--- src/rtl/im_fetch_ctrl.sv ---
// -----------------------------------------------------------------------------
// im_fetch_ctrl
//
// Instruction-fetch controller for the CPU front end. It holds the fetch PC
// and drives the synchronous instruction memory, which has a one-cycle read
// latency. Returned words go into a 2-entry FIFO that feeds decode. A redirect
// from branch/jump resolution flushes both the buffered words and the fetch
// that is still in flight.
//
// Ports
//   clk            : single clock; all state changes on the rising edge
//   rst_n          : asynchronous reset, active low
//   im_addr        : address to the memory (always the registered fetch PC)
//   im_data        : memory read data, valid the cycle after im_addr is sampled
//   halt           : suppresses new fetches; in-flight data is still accepted
//   redirect_valid : 1-cycle pulse; the next fetch comes from redirect_pc
//   redirect_pc    : redirect target; bits [1:0] are ignored
//   inst_valid     : FIFO head is valid
//   inst_ready     : decode accepts the head
//   inst           : instruction word at the FIFO head (0 when empty)
//   inst_pc        : address of inst (0 when empty)
//
// Decode handshake: a word is transferred on every rising edge where
// inst_valid and inst_ready are both 1. inst_valid never depends on
// inst_ready. inst/inst_pc hold steady while inst_valid is 1 and no transfer
// occurs. inst_valid is forced low in a redirect cycle, so no word transfers
// in that cycle.
// -----------------------------------------------------------------------------
module im_fetch_ctrl #(
    parameter logic [31:0] RESET_PC = 32'h0000_0000
) (
    input  logic        clk,
    input  logic        rst_n,
    output logic [31:0] im_addr,
    input  logic [31:0] im_data,
    input  logic        halt,
    input  logic        redirect_valid,
    input  logic [31:0] redirect_pc,
    output logic        inst_valid,
    input  logic        inst_ready,
    output logic [31:0] inst,
    output logic [31:0] inst_pc
);

    // -------------------------------------------------------------------------
    // State
    // -------------------------------------------------------------------------
    logic [31:0]       pc_q,          pc_d;
    logic [1:0][31:0]  fifo_pc_q,     fifo_pc_d;
    logic [1:0][31:0]  fifo_word_q,   fifo_word_d;
    logic              rd_ptr_q,      rd_ptr_d;
    logic              wr_ptr_q,      wr_ptr_d;
    logic [1:0]        count_q,       count_d;
    logic              inflight_q,    inflight_d;
    logic [31:0]       inflight_pc_q, inflight_pc_d;

    // -------------------------------------------------------------------------
    // Control
    // -------------------------------------------------------------------------
    logic        head_valid;
    logic        pop;
    logic        push;
    logic        issue;
    logic [2:0]  occupancy;
    logic [31:0] redirect_target;
    logic        unused_redirect_lsbs;

    // The two low bits of the redirect target are discarded by design.
    assign redirect_target      = {redirect_pc[31:2], 2'b00};
    assign unused_redirect_lsbs = ^redirect_pc[1:0];

    assign head_valid = (count_q != 2'd0);

    // Redirect masks the head so that nothing is consumed in a flush cycle.
    assign inst_valid = head_valid & ~redirect_valid;
    assign pop        = inst_valid & inst_ready;

    // The word returning this cycle is discarded if a redirect is present.
    assign push       = inflight_q & ~redirect_valid;

    // Words already committed (buffered plus in flight) after this cycle's pop.
    // pop implies count_q >= 1, so the subtraction never underflows.
    assign occupancy  = {1'b0, count_q} + {2'b00, inflight_q} - {2'b00, pop};

    // A new fetch is only launched if its word is guaranteed a FIFO slot when
    // it returns next cycle; this is what keeps push from ever overflowing.
    assign issue      = ~halt & ~redirect_valid & (occupancy < 3'd2);

    // -------------------------------------------------------------------------
    // Outputs
    // -------------------------------------------------------------------------
    // im_addr comes straight from a register: no input reaches it
    // combinationally.
    assign im_addr = pc_q;
    assign inst    = head_valid ? fifo_word_q[rd_ptr_q] : 32'h0000_0000;
    assign inst_pc = head_valid ? fifo_pc_q[rd_ptr_q]   : 32'h0000_0000;

    // -------------------------------------------------------------------------
    // Next-state logic
    // -------------------------------------------------------------------------
    always_comb begin
        pc_d          = pc_q;
        fifo_pc_d     = fifo_pc_q;
        fifo_word_d   = fifo_word_q;
        rd_ptr_d      = rd_ptr_q;
        wr_ptr_d      = wr_ptr_q;
        count_d       = count_q;
        inflight_d    = inflight_q;
        inflight_pc_d = inflight_pc_q;

        if (redirect_valid) begin
            // Flush everything, including the word currently returning.
            pc_d       = redirect_target;
            rd_ptr_d   = 1'b0;
            wr_ptr_d   = 1'b0;
            count_d    = 2'd0;
            inflight_d = 1'b0;
        end else begin
            // PC arithmetic wraps modulo 2^32.
            if (issue) begin
                pc_d          = pc_q + 32'd4;
                inflight_pc_d = pc_q;
            end
            // A returning word always lands this cycle, so the in-flight flag
            // only survives if a new fetch replaces it.
            inflight_d = issue;

            if (push) begin
                fifo_pc_d[wr_ptr_q]   = inflight_pc_q;
                fifo_word_d[wr_ptr_q] = im_data;
                wr_ptr_d              = ~wr_ptr_q;
            end
            if (pop) begin
                rd_ptr_d = ~rd_ptr_q;
            end
            count_d = count_q + {1'b0, push} - {1'b0, pop};
        end
    end

    // -------------------------------------------------------------------------
    // State registers
    // -------------------------------------------------------------------------
    always_ff @(posedge clk or negedge rst_n) begin
        if (!rst_n) begin
            pc_q          <= RESET_PC;
            fifo_pc_q     <= '0;
            fifo_word_q   <= '0;
            rd_ptr_q      <= 1'b0;
            wr_ptr_q      <= 1'b0;
            count_q       <= 2'd0;
            inflight_q    <= 1'b0;
            inflight_pc_q <= 32'h0000_0000;
        end else begin
            pc_q          <= pc_d;
            fifo_pc_q     <= fifo_pc_d;
            fifo_word_q   <= fifo_word_d;
            rd_ptr_q      <= rd_ptr_d;
            wr_ptr_q      <= wr_ptr_d;
            count_q       <= count_d;
            inflight_q    <= inflight_d;
            inflight_pc_q <= inflight_pc_d;
        end
    end

endmodule
--- config.mk ---
export PLATFORM = ihp-sg13g2
export DESIGN_NAME = im_fetch_ctrl
export DESIGN_NICKNAME = d
export VERILOG_FILES = /design/src/rtl/im_fetch_ctrl.sv
export SDC_FILE = /design/constraint.sdc
export NUM_CORES = 1
export LEC_CHECK = 0
export BUFFER_PORTS_ARGS = -buffer_cell sg13g2_buf_2
export CORE_ASPECT_RATIO = 0.7
export CORE_MARGIN = 35
export CORE_UTILIZATION = 40
export CTS_CLUSTER_SIZE = 6
export DETAILED_ROUTE_END_ITERATION = 12
export HOLD_SLACK_MARGIN = 0.1
export PLACE_DENSITY = 0.72
export SLEW_MARGIN = 10
export SYNTH_ARGS = -nofsm -noshare
export SYNTH_HDL_FRONTEND = slang
export SYNTH_SLANG_ARGS = --single-unit
--- constraint.sdc ---
create_clock -name clk -period 1.28 [get_ports clk]
set_input_delay 0.256 -clock clk [delete_from_list [all_inputs] [get_ports clk]]
set_output_delay 0.256 -clock clk [all_outputs]
set_load 0.005 [all_outputs]
==> results.cfg, run 1 <==
[routing]
routedWlPerCell_um = 31.35
metal4_length_um = 489
wl_metal2_um = 20410
dr_total_vias = 7193
drt_pre_antenna_iters = 4
drt_iter0_drc = 281
wl_um = 38310
ant_nets = 0
via_per_inst = 5.886
route.detailed.drc = 0
route.metal3.wl_um = 17400

[cts]
clock_latency_ps = 380
clock-sinks = 189
cts_tree = done
cts_buffer_depth = 3
root_buffer = buf_8
clk_pin_slew_ps = 30
numCtsBuffers = 49
h-tree-depth = 5

[sta]
fin_crit_sh = 1.077
fin_worst_skew_ps = 9.928
setup_slack_ps = -98.14
setup_viol = 57
worst_slew_pin_slew_ps = 279.9
max_slew_margin = 0.8884
fin_crit_ps = 1378
drv_fanout = 1
max_freq_mhz = 725.6
drv_slew = 0
setup_tns_ps = -2968
hold_viol = 0
grt_setup_unrepaired = yes

[layout]
fillers = 2022
area_growth_pct = 37.91
multi_input_area_um2 = 6906
ff_latch_area_um2 = 9270
fin_nets = 1290
stdcell_count = 1222
utilization = 0.5682
antenna_cells = 0
design_area_um2 = 23090
drive_gt1_frac = 0.3077

[placed_design]
dp_hpwl_um = 29380
gp_congestion = 0.5310
dpl_cell_area_um2 = 19200
dp.cells = 1089
numPortBuffers = 159

[critical_path]
arrival_ps = 1120
r2r_start = im_addr[10]
path_cells = buf_8, buf_16, buf_16, nand2b_1, a21oi_2, buf_8
critPathKind = register to output pin
critPathMaxFanout = 5
critical_path.startpoint_type = register
slowest_stage = dfrbpq_2
cp.required_ps = 1020
startpoint = rd_ptr_q
cpPeakStageDelay_ps = 210
worstSetupEndpointType = output pin

[synthesis]
synth_area_um2 = 16740
synth_seq_area_share = 0.5530
synth_xor_area_frac = 0.007802
ys_warn_count = 1
synth_top_area_cell = dfrbpq_1
netlist_instances = 828
ys_top_cells_by_area = dfrbpq_1, mux2_1, nand2_1
synth.avg_cell_area_um2 = 20.22
ys.flop_type = dfrbpq_1
ys_ff_latch = 189
ys_types = 38
netlist.area_leader.share = 0.5530
synthMuxAreaShare = 0.1745
synth_compound_area_frac = 0.05894
synth_comb_area_leader = multiplexers
synth-simple-area-share = 0.1533

[floorplanning]
dieArea_um2 = 75860
ios = 166
die_h_um = 241.2
rows = 44
die_w_um = 314.5
nWellTaps = 0
initial_core_util = 0.4120
design.core.area_um2 = 40640

[global_route]
grt_pass1_vias = 7713
gr-total-overflow = 0
grt_antenna_before_repair = 0
grt_pass1_wl_um = 56650
grt_usage = 0.06509
grt_max_degree = 17

[power_and_ir_drop]
peakVddDrop_v = 0.007681
p_per_area_nw_per_um2 = 860.6
p_leak_nw = 1329

[worst_hold_path]
hp-class = input port to async pin

[status]
outcome = finished with violations
violations = fanout limit, setup timing

[job]
drv_cap = 0
[repair_timing]
action	in CTS	in global routing
hold buffers	60	0
pin swaps	48	27
setup buffers	9	13
setup endpoints to repair	63	85
endpoints found under the hold margin	92	0
resized for setup	123	38
gates cloned	0	0
[cell usage in the layout (no fill, tap or decap), drive strengths merged, types with 5 or more instances in the layout]
cell / n
buf: 402
dfrbpq: 189
mux2: 161
nand2: 101
nand2b: 70
a21oi: 69
dlygate4sd3: 60
nand3: 25
o21ai: 21
nor2b: 16
or4: 16
inv: 13
nor2: 12
nor4: 9
nand4: 8
nor3: 8
a221oi: 6
a22oi: 6
xnor2: 5
[area by class of cell]
cell class,count,area share
Sequential cell,189,0.4015
Tie cell,4,0.001257
Clock inverter,3,0.0007072
Multi-Input combinational cell,554,0.2991
Timing Repair Buffer,413,0.2300
Inverter,10,0.002357
Clock buffer,49,0.06514
[routing by layer]
layer	track usage	share of wire
Metal5	0	0.000026
Metal4	0	0.013
Metal3	0.1092	0.45
Metal2	0.1554	0.53
[stage by stage]
stage                     hold WS [ps]  setup WS [ps]  total power, mW
final                            163.7         -98.14            19.87
after CTS                        147.9         -97.95            19.85
after global placement           308.2          20.56            13.75
after detailed placement         309.9         -47.18            13.86
after global routing             153.0         -163.6            20.63
after floorplan                  299.2          132.5            12.69
[report_power, final]
group	switching [mW]	internal [mW]	total, mW
Combinational	1.24	1.96	3.20
Sequential	0.717	10.4	11.1
Clock	1.81	3.72	5.53
[cells by family after synthesis]
group | after synthesis
flip-flops | 189
AND/OR/NAND/NOR | 281
buffers and inverters | 84
other | 1
AO/OA/AOI/OAI | 103
XOR/XNOR | 9
multiplexers | 161
[cell usage after synthesis (2+ instances only)]
cell type	count
a22oi_1	6
and2_1	3
inv_1	10
nand2_1	101
dfrbpq_1	189
nand3_1	25
or4_1	15
xor2_1	4
buf_8	10
nor2_2	2
xnor2_1	5
nand3b_1	4
nor4_1	6
nor2_1	10
nand2b_1	70
mux2_1	161
a21oi_1	68
and4_1	4
o21ai_1	21
nor2b_1	15
buf_4	7
or3_1	2
nor3_1	7
nand4_1	8
a221oi_1	6
buf_1	41
buf_2	15
nor4_2	3
[sequential cells by signal, summed over array words and instances, names as in the netlist]
register       cells
wr_ptr_q           1
fifo_pc_q         60
inflight_q         1
im_addr           30
count_q            2
fifo_word_q       64
inflight_pc_q     30
rd_ptr_q           1
[critical path, delay by kind of cell, from the launching register on]
family	cells	cell delay, ps
and+or+nand+nor	1	100
AOI/OAI and AO/OA	1	90
DFF	1	210
buffers and inverters	4	340
[final timing paths]
kind	slack (ps)	cells past startpoint	endpoint
max	-100	6	inst_pc[16]
min	160	1	im_addr[23]
max reg2reg	40	7	im_addr[31]
min reg2reg	310	1	fifo_pc_q[6]
max in group asynchronous	560	5	fifo_word_q[4]
min in group clk	170	4	rd_ptr_q
(Power assumes the default switching activity.)
==> inputs of run 2 (changes only) <==
BUFFER_PORTS_ARGS = unset   (was -buffer_cell sg13g2_buf_2)
CORE_MARGIN = 30   (was 35)
DONT_BUFFER_PORTS = 1   (was unset)
PLACE_DENSITY = 0.67   (was 0.72)
==> run 2 against run 1 <==
Compared with the run above: the run still ends with fanout limit, setup timing unresolved; setup slack gained 41 ps; via count decreased by 6.8%; routed wire length decreased by 4.9%; non-clock buffer count down 184; final area fell by 7.2%; die area decreased by 7.2%; core utilization is 5.1 points lower; count of clock-buffer cells in the layout unchanged; critical path type unchanged; highest routed layer unchanged.
==> results.cfg, run 2 (synthesized netlist as in run 1, its figures left out) <==
[status]
outcome = finished with violations
violations = fanout limit, setup timing

[global_route]
grt_usage = 0.06662
grt_pass1_vias = 7069
grt_antenna_before_repair = 0
gr-total-overflow = 0
grt_pass1_wl_um = 53960
grt_max_degree = 190

[critical_path]
ff2ff_path_depth = 7
r2r_start = im_addr[8]
cp_num_buf_inv = 3
critPathKind = register to output pin
crit_family = buffers and inverters
critical_path.startpoint_type = register
cpPeakStageDelay_ps = 230
path_cells = buf_8, buf_16, buf_16, nand2b_1, a21oi_2
worstSetupEndpointType = output pin
arrival_ps = 1080
cpMostUsedCell = buf_16
reg2reg_to = im_addr[12]
slowest_stage = dfrbpq_2
critPathMaxFanout = 6
ff2ff_setup_slack_ps = 20
cp.required_ps = 1020

[layout]
design_area_um2 = 21440
final_cell_mix = dfrbpq_1, mux2_1, dlygate4sd3_1
area_growth_pct = 28.02
utilization = 0.5168
largest_reg_flops = 64
fin_nets = 1106
antenna_cells = 0
top_register = fifo_word_q
drive_gt1_frac = 0.2033
layout_commonest_cell = dfrbpq_1
reg.largest.list = fifo_word_q x64, fifo_pc_q x60

[sta]
holdWs_ps = 12.72
worst_slew_pin_slew_ps = 461.8
fin_worst_skew_ps = 7.672
grt_setup_unrepaired = yes
max_freq_mhz = 747.9
drv_slew = 0
drv_fanout = 1
hold_viol = 0
setup_slack_ps = -57.09
fin_crit_sh = 1.045
setup_tns_ps = -1011
setup_viol = 39
fin_crit_ps = 1337
max_slew_margin = 0.8158

[floorplanning]
die_w_um = 304.5
ios = 166
nWellTaps = 0
design.core.area_um2 = 41480
dieArea_um2 = 70400
initial_core_util = 0.4037
die_h_um = 231.2
rows = 45

[routing]
drt_pre_antenna_iters = 4
route.detailed.drc = 0
ant_nets = 0
wl_um = 36430
routedWlPerCell_um = 35.10
dr_total_vias = 6702
via_per_inst = 6.457
drt_iter0_drc = 355

[power_and_ir_drop]
peakVddDrop_v = 0.007299
sw_frac_of_total = 0.1871
p_leak_nw = 1468
p_per_area_nw_per_um2 = 908.4
sequentialPowerShare = 0.573
internal_power_mw = 15.83
p_sw_mw = 3.643
clkPwrFrac = 0.287
power_mw = 19.47
power_frac_comb = 0.140

[placed_design]
dpl_cell_area_um2 = 17220
dp_hpwl_um = 24960
numPortBuffers = 0
gp_congestion = 0.5414

[job]
drv_cap = 0

[cts]
cts_buffer_depth = 3
root_buffer = buf_8
cts_tree = done
clock-sinks = 189
clk_pin_slew_ps = 30
numCtsBuffers = 49
clock_latency_ps = 370
h-tree-depth = 5

[worst_hold_path]
hp-class = input port to async pin
## run 2: changes by cell type in the layout (fill, tap and decap cells not counted), sizes merged
cell and change:
buf -219, dlygate4sd3 +35
## run 2: worst max-delay path by stage
stage	end	cells past startpoint	startpoint	slack, ps
after floorplan	im_addr[31]	6	im_addr[9]	130
after global placement	inst_pc[4]	4	count_q[0]	-2
after detailed placement	inst_pc[4]	4	count_q[0]	-10
after CTS	inst[21]	5	rd_ptr_q	-90
after global routing	inst[8]	5	rd_ptr_q	-140
final	inst[1]	5	rd_ptr_q	-60
## run 2: worst reg2reg max path, delay by kind of cell (launching register included)
kind | cells | stage delay [ps]
buffers and inverters | 2 | 270
DFF | 1 | 180
and+or+nand+nor | 5 | 700
## run 2: per-layer routing
layer	wire, µm	vias up	global-route usage
Metal1	-	3432	-
Metal2	19100	3104	0.1596
Metal3	16440	160	0.1106
Metal4	858	6	0.001201
Metal5	39	-	0
## run 2: stage by stage
stage	setup WS, ps	std cells
after floorplan	132.5	831
after global placement	-1.618	866
after detailed placement	-14.63	866
after CTS	-87.02	1020
after global routing	-140.3	1038
final	-57.09	1038
## run 2: power by group through the flow
stage	logic (mW)	registers [mW]	clock network, mW
after floorplan	1.75	10.9	0
after global placement	2.16	11.2	0
after detailed placement	2.23	11.2	0
after CTS	2.68	11.2	5.65
after global routing	3.00	11.3	5.90
final	2.73	11.2	5.58
## run 2: cell type report
type	count	area (µm²)
clock inverters	3	16.33
clock buffers	49	1504
inverters	10	54.43
repair buffers	229	3562
flip-flops and latches	189	9266
fillers	2114	20040
multi-input cells	554	7004
tie cells	4	29.03
## run 2: repair_timing
| item | in CTS | in global routing |
|---|---|---|
| setup endpoints to repair | 63 | 119 |
| gates resized for setup | 102 | 36 |
| setup buffers | 9 | 20 |
| pin swaps | 55 | 21 |
| hold buffers | 93 | 4 |
| hold endpoints to repair | 98 | 6 |
==> inputs of run 3 (changes only) <==
CTS_BUF_LIST = sg13g2_buf_4 sg13g2_buf_8   (was unset)
==> run 3 against run 2 <==
Compared with the run above: the run still ends with fanout limit, setup timing unresolved; clock power decreased by 20%; flip-flop and latch count unchanged; first-iteration DRC count decreased by 13%; critical path type unchanged.
==> results.cfg, run 3 (synthesized netlist as in run 1, its figures left out) <==
[status]
outcome = finished with violations
violations = fanout limit, setup timing

[placed_design]
numPortBuffers = 0
dpl_cell_area_um2 = 17220
gp_congestion = 0.5414
dp_hpwl_um = 24960

[critical_path]
startpoint = rd_ptr_q
critPathKind = register to output pin
critPathMaxFanout = 6
ff2ff_path_depth = 8
cp.required_ps = 1020
arrival_ps = 1030
critical_path.startpoint_type = register
crit_path_end = inst[5]
r2r_start = count_q[0]
ff2ff_setup_slack_ps = 30
reg2reg_to = im_addr[22]
worstSetupEndpointType = output pin

[job]
drv_cap = 0

[routing]
dr_total_vias = 6548
routedWlPerCell_um = 35.59
drt_iter0_drc = 310
ant_nets = 0
wl_um = 35870
drt_pre_antenna_iters = 4
via_per_inst = 6.496
route.detailed.drc = 0

[power_and_ir_drop]
power_frac_comb = 0.144
sw_frac_of_total = 0.1884
clkPwrFrac = 0.246
p_per_area_nw_per_um2 = 894.0
p_sw_mw = 3.442
p_leak_nw = 1497
peakVddDrop_v = 0.01384
power_mw = 18.27
sequentialPowerShare = 0.611
internal_power_mw = 14.82

[cts]
clock-sinks = 189
cts_tree = done
numCtsBuffers = 49
cts_buffer_depth = 3
clock_latency_ps = 310
clk_pin_slew_ps = 30
root_buffer = buf_8
h-tree-depth = 5

[layout]
drive_gt1_frac = 0.2014
reg.largest.list = fifo_word_q x64, fifo_pc_q x60
fin_nets = 1076
utilization = 0.4927
final_cell_mix = dfrbpq_1, mux2_1, nand2_1
area_growth_pct = 22.04
largest_reg_flops = 64
top_register = fifo_word_q
ff_latch_area_um2 = 9264
design_area_um2 = 20430
antenna_cells = 0
fillers = 2213
layout_commonest_cell = dfrbpq_1
multi_input_area_um2 = 7000

[sta]
hold_viol = 0
max_freq_mhz = 778.6
setup_slack_ps = -4.373
worst_slew_pin_slew_ps = 413.6
holdWs_ps = 80.53
grt_setup_unrepaired = yes
fin_crit_ps = 1284
fin_crit_sh = 1.003
max_slew_margin = 0.8351
drv_slew = 0
drv_fanout = 1
fin_worst_skew_ps = 5.978
setup_viol = 1

[floorplanning]
nWellTaps = 0
dieArea_um2 = 70400
ios = 166
design.core.area_um2 = 41480
die_h_um = 231.2
initial_core_util = 0.4037
rows = 45
die_w_um = 304.5

[worst_hold_path]
hp-class = input port to async pin

[global_route]
grt_pass1_vias = 6841
grt_max_degree = 190
grt_pass1_wl_um = 52440
gr-total-overflow = 0
grt_antenna_before_repair = 0
grt_usage = 0.06473
==> run 3: cell types whose count changed in the layout (fill, tap and decap cells not counted), moves of 3 or more <==
cell / before / now
buf_8: 70 / 76
buf_1: 62 / 67
nand2_1: 92 / 95
buf_16: 25 / 8
buf_4: 8 / 14
nand2_2: 9 / 6
dlygate4sd3_1: 95 / 65
==> run 3: worst min-delay path by stage <==
| stage | to | cells after the start |
|---|---|---|
| after detailed placement | fifo_pc_q[51] | 1 |
| final | fifo_pc_q[55] | 0 |
| after global placement | fifo_word_q[7] | 1 |
| after global routing | rd_ptr_q | 3 |
| after floorplan | fifo_pc_q[60] | 1 |
| after CTS | im_addr[22] | 2 |
==> run 3: layout make-up <==
type / instances / share of cell area
Multi-Input combinational cell: 554 / 0.3426
Clock buffer: 49 / 0.05656
Timing Repair Buffer: 199 / 0.1426
Inverter: 10 / 0.002664
Sequential cell: 189 / 0.4534
Tie cell: 4 / 0.001421
Clock inverter: 3 / 0.0007991
==> run 3: timing repair <==
| item | CTS | global route |
|---|---|---|
| gates resized for setup | 65 | 54 |
| setup buffers | 6 | 16 |
| setup endpoints to repair | 63 | 106 |
| pin swaps | 26 | 32 |
| hold endpoints to repair | 95 | 2 |
| hold buffers | 64 | 2 |
| cloned | 0 | 0 |
==> run 3: power by group through the flow <==
stage	logic [mW]	registers (mW)	clock network, mW
global placement	2.16	11.2	0
CTS	2.54	11.2	4.57
floorplan	1.75	10.9	0
finish	2.63	11.2	4.49
global route	2.89	11.3	4.82
detailed placement	2.23	11.2	0
==> run 3: worst max-delay path, stage by stage, from the launching register on <==
cell and delay [ps]:
dfrbpq_2 230, buf_8 110, buf_16 80, buf_16 70
nand2b_1 110, a21oi_2 120
==> run 3: metrics by stage <==
step                setup WS [ps]  setup TNS (ps)  instances
floorplan                   132.5               0        831
global placement           -1.618          -1.618        866
detailed placement         -14.63          -14.63        866
CTS                        -25.17          -159.1        988
global route               -86.99           -1641       1008
finish                     -4.373          -4.373       1008
==> run 3: metal layers <==
layer   GRT usage  up-vias  routed length [µm]
Metal1          -     3375                   -
Metal4          0        0                 683
Metal2     0.1513     3043               18780
Metal3     0.1113      130               16410
Metal5          0        -                   0
